==> config.mk <==
export PLATFORM = asap7
export DESIGN_NAME = axi_write_slave
export DESIGN_NICKNAME = d
export VERILOG_FILES = /design/src/rtl/axi_write_slave.sv
export SDC_FILE = /design/constraint.sdc
export NUM_CORES = 1
export LEC_CHECK = 0
export BUFFER_PORTS_ARGS = -buffer_cell BUFx4_ASAP7_75t_R
export CORE_AREA = 0.8 0.8 15.6 15.8
export CORNER = WC
export DETAILED_ROUTE_END_ITERATION = 7
export DIE_AREA = 0 0 16.4 16.6
export GPL_TIMING_DRIVEN = 0
export PLACE_DENSITY = 0.81
export SLEW_MARGIN = 20
export SYNTH_ARGS = -nofsm -noshare
export SYNTH_HDL_FRONTEND = slang
export SYNTH_SLANG_ARGS = --single-unit
==> constraint.sdc <==
# times in ps, capacitances in fF
create_clock -name ACLK -period 1450 [get_ports ACLK]
set_input_delay 217.5 -clock ACLK [delete_from_list [all_inputs] [get_ports ACLK]]
set_output_delay 217.5 -clock ACLK [all_outputs]
set_load 2 [all_outputs]
==> src/rtl/axi_write_slave.sv <==
// axi_write_slave: AXI3 write-channel responder.
// Accepts one AW burst at a time, consumes its W beats, writes valid beats to a
// word-addressed memory port with one cycle of latency, then returns a single B response.
module axi_write_slave #(
    parameter int          buswidth  = 32,
    parameter int          MEM_AW    = 8,
    parameter logic [31:0] BASE_ADDR = 32'h0
) (
    input  logic                    ACLK,
    input  logic                    ARESET,
    input  logic [3:0]              AWID,
    input  logic [31:0]             AWADDR,
    input  logic [3:0]              AWLEN,
    input  logic [2:0]              AWSIZE,
    input  logic [1:0]              AWBURST,
    input  logic                    AWVALID,
    output logic                    AWREADY,
    input  logic [3:0]              WID,
    input  logic [buswidth-1:0]     WDATA,
    input  logic [buswidth/8-1:0]   WSTRB,
    input  logic                    WLAST,
    input  logic                    WVALID,
    output logic                    WREADY,
    output logic [3:0]              BID,
    output logic [1:0]              BRESP,
    output logic                    BVALID,
    input  logic                    BREADY,
    output logic                    mem_we,
    output logic [MEM_AW-1:0]       mem_addr,
    output logic [buswidth-1:0]     mem_wdata,
    output logic [buswidth/8-1:0]   mem_wstrb
);
    localparam int          BYTES     = buswidth / 8;
    localparam int          BSH       = $clog2(BYTES);
    localparam logic [32:0] MEM_BYTES = 33'd1 << (MEM_AW + BSH);

    typedef enum logic [1:0] {S_IDLE, S_DATA, S_RESP} state_t;

    state_t               state_q, state_d;
    logic [3:0]           id_q, id_d;
    logic [31:0]          addr_q, addr_d;
    logic [3:0]           len_q, len_d;
    logic [2:0]           size_q, size_d;
    logic [1:0]           burst_q, burst_d;
    logic [3:0]           cnt_q, cnt_d;
    // err blocks further writes; lerr only records WLAST misuse for the response
    logic                 err_q, err_d;
    logic                 lerr_q, lerr_d;
    logic [3:0]           bid_q, bid_d;
    logic [1:0]           bresp_q, bresp_d;
    logic                 mem_we_q, mem_we_d;
    logic [MEM_AW-1:0]    mem_addr_q, mem_addr_d;
    logic [buswidth-1:0]  mem_wdata_q, mem_wdata_d;
    logic [BYTES-1:0]     mem_wstrb_q, mem_wstrb_d;

    logic [31:0] bytes_w, wrap_total, wrap_base, addr_inc, addr_step;
    logic [32:0] offset;
    logic        in_range, last_beat, beat_bad, err_next, lerr_next;
    logic        wrap_len_ok, aw_aligned, aw_err;

    assign AWREADY   = (state_q == S_IDLE) && !ARESET;
    assign WREADY    = (state_q == S_DATA);
    assign BVALID    = (state_q == S_RESP);
    assign BID       = bid_q;
    assign BRESP     = bresp_q;
    assign mem_we    = mem_we_q;
    assign mem_addr  = mem_addr_q;
    assign mem_wdata = mem_wdata_q;
    assign mem_wstrb = mem_wstrb_q;

    // Next beat address: FIXED holds, INCR advances, WRAP folds back at the block end
    always_comb begin
        bytes_w    = 32'd1 << size_q;
        wrap_total = (32'(len_q) + 32'd1) << size_q;
        wrap_base  = addr_q & ~(wrap_total - 32'd1);
        addr_inc   = addr_q + bytes_w;
        case (burst_q)
            2'b00:   addr_step = addr_q;
            2'b10:   addr_step = (addr_inc == wrap_base + wrap_total) ? wrap_base : addr_inc;
            default: addr_step = addr_inc;
        endcase
    end

    // Legality of the AW request, evaluated on the live AW inputs at capture
    always_comb begin
        wrap_len_ok = (AWLEN == 4'd1) || (AWLEN == 4'd3) || (AWLEN == 4'd7) || (AWLEN == 4'd15);
        aw_aligned  = (AWADDR & ((32'd1 << AWSIZE) - 32'd1)) == 32'd0;
        aw_err      = (AWBURST == 2'b11) || (int'(AWSIZE) > BSH) ||
                      ((AWBURST == 2'b10) && (!wrap_len_ok || !aw_aligned));
    end

    // Transaction control: AW capture, per-beat write decision, response build-up
    always_comb begin
        state_d     = state_q;
        id_d        = id_q;
        addr_d      = addr_q;
        len_d       = len_q;
        size_d      = size_q;
        burst_d     = burst_q;
        cnt_d       = cnt_q;
        err_d       = err_q;
        lerr_d      = lerr_q;
        bid_d       = bid_q;
        bresp_d     = bresp_q;
        mem_we_d    = 1'b0;
        mem_addr_d  = mem_addr_q;
        mem_wdata_d = mem_wdata_q;
        mem_wstrb_d = mem_wstrb_q;

        offset    = {1'b0, addr_q} - {1'b0, BASE_ADDR};
        in_range  = (addr_q >= BASE_ADDR) && (offset < MEM_BYTES);
        last_beat = (cnt_q == len_q);
        beat_bad  = (WID != id_q) || !in_range;
        err_next  = err_q | beat_bad;
        lerr_next = lerr_q | (WLAST != last_beat);

        case (state_q)
            S_IDLE: begin
                if (AWVALID && AWREADY) begin
                    id_d    = AWID;
                    addr_d  = AWADDR;
                    len_d   = AWLEN;
                    size_d  = AWSIZE;
                    burst_d = AWBURST;
                    cnt_d   = 4'd0;
                    err_d   = aw_err;
                    lerr_d  = 1'b0;
                    state_d = S_DATA;
                end
            end
            S_DATA: begin
                if (WVALID) begin
                    if (!err_q && !beat_bad && (WSTRB != '0)) begin
                        mem_we_d    = 1'b1;
                        mem_addr_d  = MEM_AW'(offset >> BSH);
                        mem_wdata_d = WDATA;
                        mem_wstrb_d = WSTRB;
                    end
                    err_d  = err_next;
                    lerr_d = lerr_next;
                    addr_d = addr_step;
                    cnt_d  = cnt_q + 4'd1;
                    if (last_beat) begin
                        bid_d   = id_q;
                        bresp_d = (err_next || lerr_next) ? 2'b10 : 2'b00;
                        state_d = S_RESP;
                    end
                end
            end
            S_RESP: begin
                if (BREADY) begin
                    state_d = S_IDLE;
                end
            end
            default: state_d = S_IDLE;
        endcase
    end

    // State and registered outputs, cleared immediately by the asynchronous reset
    always_ff @(posedge ACLK or posedge ARESET) begin
        if (ARESET) begin
            state_q     <= S_IDLE;
            id_q        <= '0;
            addr_q      <= '0;
            len_q       <= '0;
            size_q      <= '0;
            burst_q     <= '0;
            cnt_q       <= '0;
            err_q       <= 1'b0;
            lerr_q      <= 1'b0;
            bid_q       <= '0;
            bresp_q     <= 2'b00;
            mem_we_q    <= 1'b0;
            mem_addr_q  <= '0;
            mem_wdata_q <= '0;
            mem_wstrb_q <= '0;
        end else begin
            state_q     <= state_d;
            id_q        <= id_d;
            addr_q      <= addr_d;
            len_q       <= len_d;
            size_q      <= size_d;
            burst_q     <= burst_d;
            cnt_q       <= cnt_d;
            err_q       <= err_d;
            lerr_q      <= lerr_d;
            bid_q       <= bid_d;
            bresp_q     <= bresp_d;
            mem_we_q    <= mem_we_d;
            mem_addr_q  <= mem_addr_d;
            mem_wdata_q <= mem_wdata_d;
            mem_wstrb_q <= mem_wstrb_d;
        end
    end

endmodule

==> asap7_excerpts/config.mk <==
# From asap7/config.mk (excerpt)
# A value set with ?= is a default, which the design's own settings replace.
export DONT_USE_CELLS          = *x1p*_ASAP7* *xp*_ASAP7*
export DONT_USE_CELLS          += SDF* ICG*
export IO_PLACER_H             ?= M4
export IO_PLACER_V             ?= M5
export MIN_ROUTING_LAYER       ?= M2
export MIN_CLK_ROUTING_LAYER   ?= M4
export MAX_ROUTING_LAYER       ?= M7
==> asap7_excerpts/tech.lef <==
# From asap7/lef/asap7_tech_1x_201209.lef (excerpt)
LAYER M1
  TYPE ROUTING ;
  DIRECTION VERTICAL ;
  PITCH 0.036 ;
  WIDTH 0.018 ;
END M1
LAYER M2
  TYPE ROUTING ;
  DIRECTION HORIZONTAL ;
  WIDTH 0.018 ;
  PITCH 0.045 0.036 ;
END M2
LAYER M3
  TYPE ROUTING ;
  DIRECTION VERTICAL ;
  PITCH 0.036 ;
  WIDTH 0.018 ;
END M3
LAYER M4
  TYPE ROUTING ;
  DIRECTION HORIZONTAL ;
  PITCH 0.048 ;
  WIDTH 0.024 ;
END M4
LAYER M5
  TYPE ROUTING ;
  DIRECTION VERTICAL ;
  PITCH 0.048 ;
  WIDTH 0.024 ;
END M5
LAYER M6
  TYPE ROUTING ;
  DIRECTION HORIZONTAL ;
  PITCH 0.064 ;
  WIDTH 0.032 ;
END M6
LAYER M7
  TYPE ROUTING ;
  DIRECTION VERTICAL ;
  PITCH 0.064 ;
  WIDTH 0.032 ;
  TYPE ROUTING ;
  DIRECTION VERTICAL ;
END M7
# From asap7/lef/asap7sc7p5t_28_R_1x_220121a.lef (excerpt)
SITE asap7sc7p5t
  CLASS CORE ;
  SIZE 0.054 BY 0.270 ;
END asap7sc7p5t
==> asap7_excerpts/setRC.tcl <==
# From asap7/setRC.tcl (excerpt)
# kohm/um and fF/um, for estimates until the routed wires are extracted.
set_layer_rc -layer M2 -resistance 4.62311E-02 -capacitance 1.84542E-01
set_layer_rc -layer M3 -resistance 3.63251E-02 -capacitance 1.53955E-01
set_layer_rc -layer M4 -resistance 2.03083E-02 -capacitance 1.89434E-01
set_layer_rc -layer M5 -resistance 1.93005E-02 -capacitance 1.71593E-01
set_layer_rc -layer M6 -resistance 1.18619E-02 -capacitance 1.76146E-01
set_layer_rc -layer M7 -resistance 1.25311E-02 -capacitance 1.47030E-01
set_wire_rc -signal -resistance 3.23151E-02 -capacitance 1.73323E-01
set_wire_rc -clock -resistance 5.13971E-02 -capacitance 1.44549E-01
==> asap7_excerpts/cells.lib <==
/* Excerpt of the cell library that the flow read, with its values unchanged. Cells: for some kinds
   of gate, the type with the most instances after synthesis. Some cells of the worst setup path
   after layout are included. Delay tables are given for some arcs of that path, cut to the rows and
   columns near its slews and loads. Further tables are examples, with their first few index points
   only. Units and nominal conditions, the same in each file, are given once. Other cells,
   attributes and tables are omitted. */
/* asap7/lib/NLDM/asap7sc7p5t_AO_RVT_SS_nldm_211120.lib.gz */
library (asap7sc7p5t_AO_RVT_SS_nldm_211120) {
  delay_model : table_lookup;
  capacitive_load_unit (1,ff);
  leakage_power_unit : "1pW";
  time_unit : "1ps";
  voltage_unit : "1V";
  nom_temperature : 100;
  nom_voltage : 0.63;
  operating_conditions (PVT_0P63V_100C) {
    process : 1;
    temperature : 100;
    voltage : 0.63;
  }
  lu_table_template (delay_template_7x7_x1) {
    variable_1 : input_net_transition;
    variable_2 : total_output_net_capacitance;
  }
  cell (AO211x2_ASAP7_75t_R) {
    area : 0.23328;
    pin (Y) {
      direction : output;
      function : "(A1 * A2) + (B) + (C)";
      max_capacitance : 92.16;
      timing () {
        related_pin : "A1";
        timing_sense : positive_unate;
        timing_type : combinational;
        cell_fall (delay_template_7x7_x1) {
          index_1 ("20, 40");
          index_2 ("1.44, 2.88, 5.76");
          values ( \
            "39.4291, 44.7, 53.3234", \
            "42.94, 48.2867, 56.8833" \
          );
        }
      }
    }
    pin (A1) {
      direction : input;
      capacitance : 0.843544;
    }
    pin (A2) {
      direction : input;
      capacitance : 0.793978;
    }
    pin (B) {
      direction : input;
      capacitance : 0.768002;
    }
    pin (C) {
      direction : input;
      capacitance : 0.807729;
    }
  }
  cell (AO21x1_ASAP7_75t_R) {
    area : 0.08748;
    leakage_power () {
      value : 1595.57;
    }
    pin (Y) {
      direction : output;
      function : "(A1 * A2) + (B)";
      max_capacitance : 46.08;
    }
    pin (A1) {
      direction : input;
      capacitance : 0.514506;
    }
    pin (A2) {
      direction : input;
      capacitance : 0.528252;
    }
    pin (B) {
      direction : input;
      capacitance : 0.529141;
    }
  }
}
/* asap7/lib/NLDM/asap7sc7p5t_INVBUF_RVT_SS_nldm_220122.lib.gz */
library (asap7sc7p5t_INVBUF_RVT_SS_nldm_211120) {
  cell (INVx1_ASAP7_75t_R) {
    area : 0.04374;
    leakage_power () {
      value : 707.158;
    }
    pin (Y) {
      direction : output;
      function : "!A";
      max_capacitance : 46.08;
    }
    pin (A) {
      direction : input;
      capacitance : 0.578766;
    }
  }
}
/* asap7/lib/NLDM/asap7sc7p5t_OA_RVT_SS_nldm_211120.lib.gz */
library (asap7sc7p5t_OA_RVT_SS_nldm_211120) {
  lu_table_template (delay_template_7x7_x1) {
    variable_1 : input_net_transition;
    variable_2 : total_output_net_capacitance;
  }
  power_lut_template (power_template_7x7_x1) {
    variable_1 : input_transition_time;
    variable_2 : total_output_net_capacitance;
  }
  cell (OA211x2_ASAP7_75t_R) {
    area : 0.11664;
    pin (Y) {
      direction : output;
      function : "(A1 * B * C) + (A2 * B * C)";
      max_capacitance : 92.16;
      timing () {
        related_pin : "A2";
        timing_sense : positive_unate;
        timing_type : combinational;
        cell_fall (delay_template_7x7_x1) {
          index_1 ("40, 80, 160");
          index_2 ("1.44, 2.88, 5.76");
          values ( \
            "58.2497, 64.3504, 74.0541", \
            "70.5449, 76.6304, 86.3603", \
            "88.66, 95.2225, 105.325" \
          );
        }
      }
    }
    pin (A1) {
      direction : input;
      capacitance : 0.452518;
    }
    pin (A2) {
      direction : input;
      capacitance : 0.481403;
    }
    pin (B) {
      direction : input;
      capacitance : 0.364942;
    }
    pin (C) {
      direction : input;
      capacitance : 0.375156;
    }
  }
  cell (OA21x2_ASAP7_75t_R) {
    area : 0.10206;
    leakage_power () {
      value : 2495.68;
    }
    pin (Y) {
      direction : output;
      function : "(A1 * B) + (A2 * B)";
      max_capacitance : 92.16;
      internal_power () {
        related_pin : "B";
        when : "(!A1 * A2)";
        rise_power (power_template_7x7_x1) {
          index_1 ("5, 10");
          index_2 ("1.44, 2.88, 5.76");
          values ( \
            "0.137654, 0.143701, 0.149335", \
            "0.135728, 0.141562, 0.147293" \
          );
        }
      }
    }
    pin (A1) {
      direction : input;
      capacitance : 0.513005;
    }
    pin (A2) {
      direction : input;
      capacitance : 0.542924;
    }
    pin (B) {
      direction : input;
      capacitance : 0.531608;
    }
  }
}
/* asap7/lib/NLDM/asap7sc7p5t_SEQ_RVT_SS_nldm_220123.lib */
library (asap7sc7p5t_SEQ_RVT_SS_nldm_220123) {
  lu_table_template (delay_template_7x7) {
    variable_1 : input_net_transition;
    variable_2 : total_output_net_capacitance;
  }
  power_lut_template (passive_power_template_7x1) {
    variable_1 : input_transition_time;
  }
  cell (DFFASRHQNx1_ASAP7_75t_R) {
    area : 0.37908;
    leakage_power () {
      value : 4004.39;
    }
    pin (QN) {
      direction : output;
      function : "IQN";
      max_capacitance : 46.08;
      timing () {
        related_pin : "CLK";
        timing_sense : non_unate;
        timing_type : rising_edge;
        cell_fall (delay_template_7x7) {
          index_1 ("40, 80");
          index_2 ("0.72, 1.44");
          values ( \
            "92.7843, 102.134", \
            "103.8, 113.186" \
          );
        }
      }
    }
    pin (CLK) {
      direction : input;
      capacitance : 0.433982;
      internal_power () {
        when : "(!D * !RESETN * !SETN * !QN)";
        rise_power (passive_power_template_7x1) {
          index_1 ("5, 10, 20");
          values ( \
            "0.212268, 0.210696, 0.208206" \
          );
        }
      }
    }
    pin (D) {
      direction : input;
      capacitance : 0.527811;
    }
    pin (RESETN) {
      direction : input;
      capacitance : 0.704025;
    }
    pin (SETN) {
      direction : input;
      capacitance : 1.02641;
    }
    ff (IQN,IQNN) {
      clear : "!SETN";
      clocked_on : "CLK";
      next_state : "!D";
      preset : "!RESETN";
    }
  }
}
/* asap7/lib/NLDM/asap7sc7p5t_SIMPLE_RVT_SS_nldm_211120.lib.gz */
library (asap7sc7p5t_SIMPLE_RVT_SS_nldm_211120) {
  lu_table_template (delay_template_7x7_x1) {
    variable_1 : input_net_transition;
    variable_2 : total_output_net_capacitance;
  }
  cell (AND2x2_ASAP7_75t_R) {
    area : 0.08748;
    pin (Y) {
      direction : output;
      function : "(A * B)";
      max_capacitance : 92.16;
      timing () {
        related_pin : "B";
        timing_sense : positive_unate;
        timing_type : combinational;
        cell_fall (delay_template_7x7_x1) {
          index_1 ("20, 40");
          index_2 ("1.44, 2.88, 5.76");
          values ( \
            "33.7086, 38.4094, 46.3877", \
            "40.9098, 45.5245, 53.4123" \
          );
        }
      }
    }
    pin (A) {
      direction : input;
      capacitance : 0.447496;
    }
    pin (B) {
      direction : input;
      capacitance : 0.490388;
    }
  }
  cell (NAND2x2_ASAP7_75t_R) {
    area : 0.1458;
    pin (Y) {
      direction : output;
      function : "(!A) + (!B)";
      max_capacitance : 92.16;
      timing () {
        related_pin : "B";
        timing_sense : negative_unate;
        timing_type : combinational;
        cell_rise (delay_template_7x7_x1) {
          index_1 ("40, 80");
          index_2 ("5.76, 11.52, 23.04");
          values ( \
            "39.4848, 58.0699, 95.0399", \
            "52.8463, 73.075, 109.878" \
          );
        }
      }
    }
    pin (A) {
      direction : input;
      capacitance : 1.79122;
    }
    pin (B) {
      direction : input;
      capacitance : 1.91095;
    }
  }
  cell (OR3x1_ASAP7_75t_R) {
    area : 0.08748;
    pin (Y) {
      direction : output;
      function : "(A) + (B) + (C)";
      max_capacitance : 46.08;
      timing () {
        related_pin : "C";
        timing_sense : positive_unate;
        timing_type : combinational;
        cell_fall (delay_template_7x7_x1) {
          index_1 ("10, 20, 40");
          index_2 ("2.88, 5.76");
          values ( \
            "58.8612, 74.3498", \
            "60.8392, 76.32", \
            "64.4735, 79.9924" \
          );
        }
      }
    }
    pin (A) {
      direction : input;
      capacitance : 0.549179;
    }
    pin (B) {
      direction : input;
      capacitance : 0.510903;
    }
    pin (C) {
      direction : input;
      capacitance : 0.511424;
    }
  }
}
# ---- Cells and area after synthesis, for the excerpt's cell types
# cell count area_um2
set synth_cells_by_type {}
lappend synth_cells_by_type {DFFASRHQNx1 103 39.045}
lappend synth_cells_by_type {INVx1 103 4.505}
lappend synth_cells_by_type {AO21x1 97 8.486}
lappend synth_cells_by_type {OA21x2 94 9.594}
lappend synth_cells_by_type {OR3x1 52 4.549}
lappend synth_cells_by_type {AND2x2 37 3.237}
lappend synth_cells_by_type {OA211x2 14 1.633}
lappend synth_cells_by_type {AO211x2 2 0.467}
lappend synth_cells_by_type {NAND2x2 1 0.146}
lappend synth_cells_by_type {{other types (34)} 475 52.211}
lappend synth_cells_by_type {{all cells} 978 123.872}

# ---- Cell delays on the worst setup path of the routed design
# Loads are pin plus wire capacitance. Wire resistance can move a delay away from a plain table lookup.
dict set report layout_launch {
  kind {flip-flop to flip-flop}
  launch_clock_arrival_ps 100.9
}
# cell arc edges input_wire_delay_ps input_slew_ps load_fF cell_delay_ps
set layout_path_arcs {}
lappend layout_path_arcs {DFFASRHQNx1 {CLK -> QN} {rise -> fall} 0.0 48.0 0.66 94.2}
lappend layout_path_arcs {BUFx3 {A -> Y} {fall -> fall} 0.1 33.4 5.74 43.2}
lappend layout_path_arcs {BUFx3 {A -> Y} {fall -> fall} 1.1 27.9 8.43 45.8}
lappend layout_path_arcs {AND2x2 {B -> Y} {fall -> fall} 1.4 37.5 0.82 38.0}
lappend layout_path_arcs {XNOR2x2 {B -> Y} {fall -> rise} 0.1 12.4 4.34 54.4}
lappend layout_path_arcs {NOR2x1 {A -> Y} {rise -> fall} 0.3 40.9 3.58 39.5}
lappend layout_path_arcs {OA211x2 {A2 -> Y} {fall -> fall} 0.2 47.7 0.75 57.7}
lappend layout_path_arcs {OR3x1 {C -> Y} {fall -> fall} 0.1 20.8 3.15 62.2}
lappend layout_path_arcs {FAx1 {B -> CON} {fall -> rise} 0.3 44.9 0.73 42.7}
lappend layout_path_arcs {INVx1 {A -> Y} {rise -> fall} 0.0 57.9 2.87 37.0}
lappend layout_path_arcs {OA21x2 {B -> Y} {fall -> fall} 0.5 41.9 0.56 35.0}
lappend layout_path_arcs {OR4x1 {D -> Y} {fall -> fall} 0.0 15.0 1.00 61.3}
lappend layout_path_arcs {OA211x2 {C -> Y} {fall -> fall} 0.1 25.6 1.99 64.6}
lappend layout_path_arcs {AO221x1 {C -> Y} {fall -> fall} 0.2 27.3 3.71 68.5}
lappend layout_path_arcs {OR3x1 {A -> Y} {fall -> fall} 0.5 50.0 0.94 52.8}
lappend layout_path_arcs {AO211x2 {A1 -> Y} {fall -> fall} 0.1 21.4 0.42 36.0}
lappend layout_path_arcs {OA211x2 {C -> Y} {fall -> fall} 0.0 11.5 1.25 56.6}
lappend layout_path_arcs {AND5x2 {E -> Y} {fall -> fall} 0.2 23.0 9.94 67.9}
lappend layout_path_arcs {NAND2x2 {B -> Y} {fall -> rise} 5.9 67.7 6.11 49.6}
lappend layout_path_arcs {BUFx2 {A -> Y} {rise -> rise} 0.6 62.6 8.40 65.7}
lappend layout_path_arcs {AND5x1 {C -> Y} {rise -> rise} 1.4 68.1 0.99 70.6}
lappend layout_path_arcs {OR3x1 {A -> Y} {rise -> rise} 0.2 29.9 0.76 27.4}
dict set report layout_capture {
  arrival_ps 1285.0
  required_ps 1523.6
  setup_slack_ps 238.6
}

==> run metrics <==
status finished clean; DRC 0; Yosys cell types 43; critical path's largest stage delay approximately 94 ps; vias in the first global route between 9000 and 10000; Post-Route Utilization 0.680; Max-slew headroom 0.631; max-cap violation count 0; Lkg Pwr about 1700 nW; pwr/cell area 3740 nW/um^2; Syn Std Cell Area approximately 120 um^2; Max Freq about 0.83 GHz; Setup WS pre-CTS 265 ps; critical path launch point type register; slowest CP cell DFFASRHQNx1; Mapped Cells roughly 980; clk buf depth 2; Adder-Cell Fraction of Synth Area 0.00330; die span in x roughly 16 um; sequential share of the synthesized area 0.315; total CTS buffers 9; ys flop type DFFASRHQNx1; Setup Buffers After CTS 0; Final Max Tran Viols 0; Clk Latency, worst-skew pair 102 ps; WL/cell between 2 and 2.5 um; Layout area overhead 20.2%; Routed WL between 3000 and 4000 um; Flop pwr share 0.178; Final nets ~1300; area fraction in and, or, nand and nor cells after synthesis 0.247; Total GRT Usage 0.137; internal power just under 0.0003 W; final worst slack ~240 ps; Detailed Routing Iterations Pass 1 4; Worst path top cell family by delay simple AND/OR/NAND/NOR gates; dpl cells 1335; Async S/R FF share, synth 1.00; CTS tree built; setup violators final 0; critical path cell sequence BUFx3 -> BUFx3 -> AND2x2 -> XNOR2x2 -> NOR2x1 -> OA211x2 -> OR3x1 -> FAx1 -> INVx1 -> OA21x2 -> OR4x1 -> OA211x2 -> AO221x1 -> OR3x1 -> AO211x2 -> OA211x2 -> AND5x2 -> NAND2x2 -> BUFx2 -> AND5x1 -> OR3x1; fin crit period around 1200 ps; critical path required time about 1500 ps; Gate power share 0.757; post-route antenna net violation count 0; # port buffers ~140; Psw 0.000261 W; top cell type by total area after synthesis DFFASRHQNx1; routability cong. between 0.6 and 0.7; VDD IR max between 1.5 and 2 mV; first-pass GRT wire length 4800 um; CP endpoint kind register; #FFs+latches synth 103; Hold Path Class register to register; die area approximately 270 um^2; Worst R2R Setup Slack about 240 ps; via/cell ratio approximately 7.9; 1st-iter DRT viols between 200 and 300; row cnt 55; Synth area leaders DFFASRHQNx1 32%, OA21x2 7.7%, AO21x1 6.9%, XNOR2x2 4.7%, BUFx2 4.1%; H-tree depth 3; largest family of logic cells by synthesized area compound AO/OA/AOI/OAI gates; DR vias around 11000; syn_area_per_cell about 0.13 um^2; share of layout cells above drive strength 1 0.387; Clk network pwr share 0.065; cts repair resizes 0; Compound-Gate Fraction of Synth Area 0.287; RSZ-0062 raised after global routing false; Starting Density 0.566; Top Ports around 150; Num Clock Sinks about 100; final period utilization 0.835; critical path buffer and inverter count 4; switching share of power 0.470; CP Max Fanout 10; Core ar. roughly 220 um^2; synth cell count leaders 103 x DFFASRHQNx1, 103 x INVx1, 97 x AO21x1, 94 x OA21x2, 70 x BUFx2; fin cells between 1000 and 1500; critical path arrival 1285 ps; Die Y roughly 17 um; critical path class register to register; count of hold buffers inserted by post-cts repair 0; pin slew with the least headroom to its limit 118 ps; root buffer cell BUFx4; largest net degree at the start of global routing 32; total gr overflow 0; endpoints failing hold 0; antenna fix cells 0; Post-DP HPWL ~2400 um; Yosys warning count 1; Clock Skew just under 9 ps; clock slew at reported path FFs slightly below 50 ps; post-synth top area share 0.315; post-synthesis xor/xnor area fraction 0.0597
## final cells by class
cell class                      count  area [um^2]
Buffer                             82         6.15
Clock buffer                       10        0.991
Clock inverter                      6        0.860
Fill cell                        1166         70.0
Inverter                          105         4.67
Multi-Input combinational cell    686         74.0
Sequential cell                   103         39.0
Tap cell                          110         3.21
Tie cell                          104         4.55
Timing Repair Buffer              145         15.5
## cell families after synthesis
| family | Yosys count |
|---|---|
| buffers and inverters | 187 |
| AND/OR/NAND/NOR | 323 |
| XOR/XNOR | 46 |
| other | 2 |
| flip-flops | 103 |
| AO/OA/AOI/OAI | 315 |
| adder cells (fa/ha/maj) | 2 |
## state kept, by name, summed over array words and instances, names as in the netlist
signal / cells
state_q: 2
mem_wstrb: 4
mem_addr: 8
BRESP: 1
mem_we: 1
id_q: 4
burst_q: 2
BID: 4
cnt_q: 4
lerr_q: 1
addr_q: 32
err_q: 1
len_q: 4
mem_wdata: 32
size_q: 3
## metal layers
metal / vias up / track usage / wire length (um)
M1: 3872 / - / -
M2: 5757 / 0.334 / 1060
M3: 931 / 0.275 / 1510
M4: 108 / 0.0335 / 476
M5: 2 / 0.0259 / 79
M6: 0 / 0 / 0
M7: - / 0 / 0
## worst paths after layout
path,startpoint,endpoint,cells after the start
setup / recovery,len_q[1]$_DFFE_PP0P_,addr_q[27]$_DFFE_PP0P_,21
hold / removal,BRESP[1]$_DFFE_PP0P_,BRESP[1]$_DFFE_PP0P_,1
setup reg to reg,len_q[1]$_DFFE_PP0P_,addr_q[27]$_DFFE_PP0P_,21
hold reg to reg,BRESP[1]$_DFFE_PP0P_,BRESP[1]$_DFFE_PP0P_,1
max in group asynchronous,ARESET,id_q[3]$_DFFE_PP0P_,5
min in group asynchronous,ARESET,mem_wdata[24]$_DFFE_PP0P_,2
## cell usage in the layout (no fill, tap or decap), types with 3 or more instances in the layout
master / Yosys / layout
NAND3x1: 6 / 6
OR3x1: 52 / 52
TIEHIx1: 1 / 103
AND4x1: 26 / 26
XOR2x2: 9 / 9
BUFx4: 0 / 151
NAND2x1: 47 / 47
AND3x1: 44 / 44
BUFx2: 70 / 71
BUFx3: 12 / 12
OA31x2: 6 / 6
AO32x1: 21 / 21
AND5x1: 10 / 10
AOI211x1: 7 / 7
INVx4: 0 / 4
AO21x1: 97 / 97
INVx1: 103 / 102
OR5x1: 5 / 5
AOI22x1: 4 / 4
AO221x1: 21 / 21
BUFx16f: 0 / 3
AOI21x1: 15 / 15
XNOR2x2: 36 / 36
DFFASRHQNx1: 103 / 103
NOR2x1: 41 / 41
OA211x2: 14 / 14
OR2x2: 25 / 25
AO222x2: 3 / 3
OR4x1: 21 / 21
AND2x2: 37 / 37
AO31x2: 3 / 3
OA21x2: 94 / 94
OAI22x1: 9 / 9
OAI21x1: 9 / 9
NOR3x1: 7 / 7
AO22x1: 6 / 6
## power by group through the flow
stage	combinational (W)	sequential (W)	clock [W]
6_report	0.000421	0.0000993	0.0000362
5_1_grt	0.000436	0.000100	0.0000385
4_1_cts	0.000416	0.0000988	0.0000363
3_5_place_dp	0.000415	0.000101	0
3_3_place_gp	0.000412	0.000101	0
2_1_floorplan	0.000360	0.0000971	0
## through the flow
stage / instance area (um^2) / hold slack [ps] / TNS [ps] / power, W
global route: 149 / 91.8 / 0 / 0.000575
global placement: 146 / 87.2 / -9.88 / 0.000512
CTS: 149 / 86.4 / 0 / 0.000551
detailed placement: 147 / 86.4 / 0 / 0.000516
floorplan: 128 / 81.1 / 0 / 0.000457
finish: 149 / 87.4 / 0 / 0.000557
No activity file was read; power rests on OpenSTA's default activity.
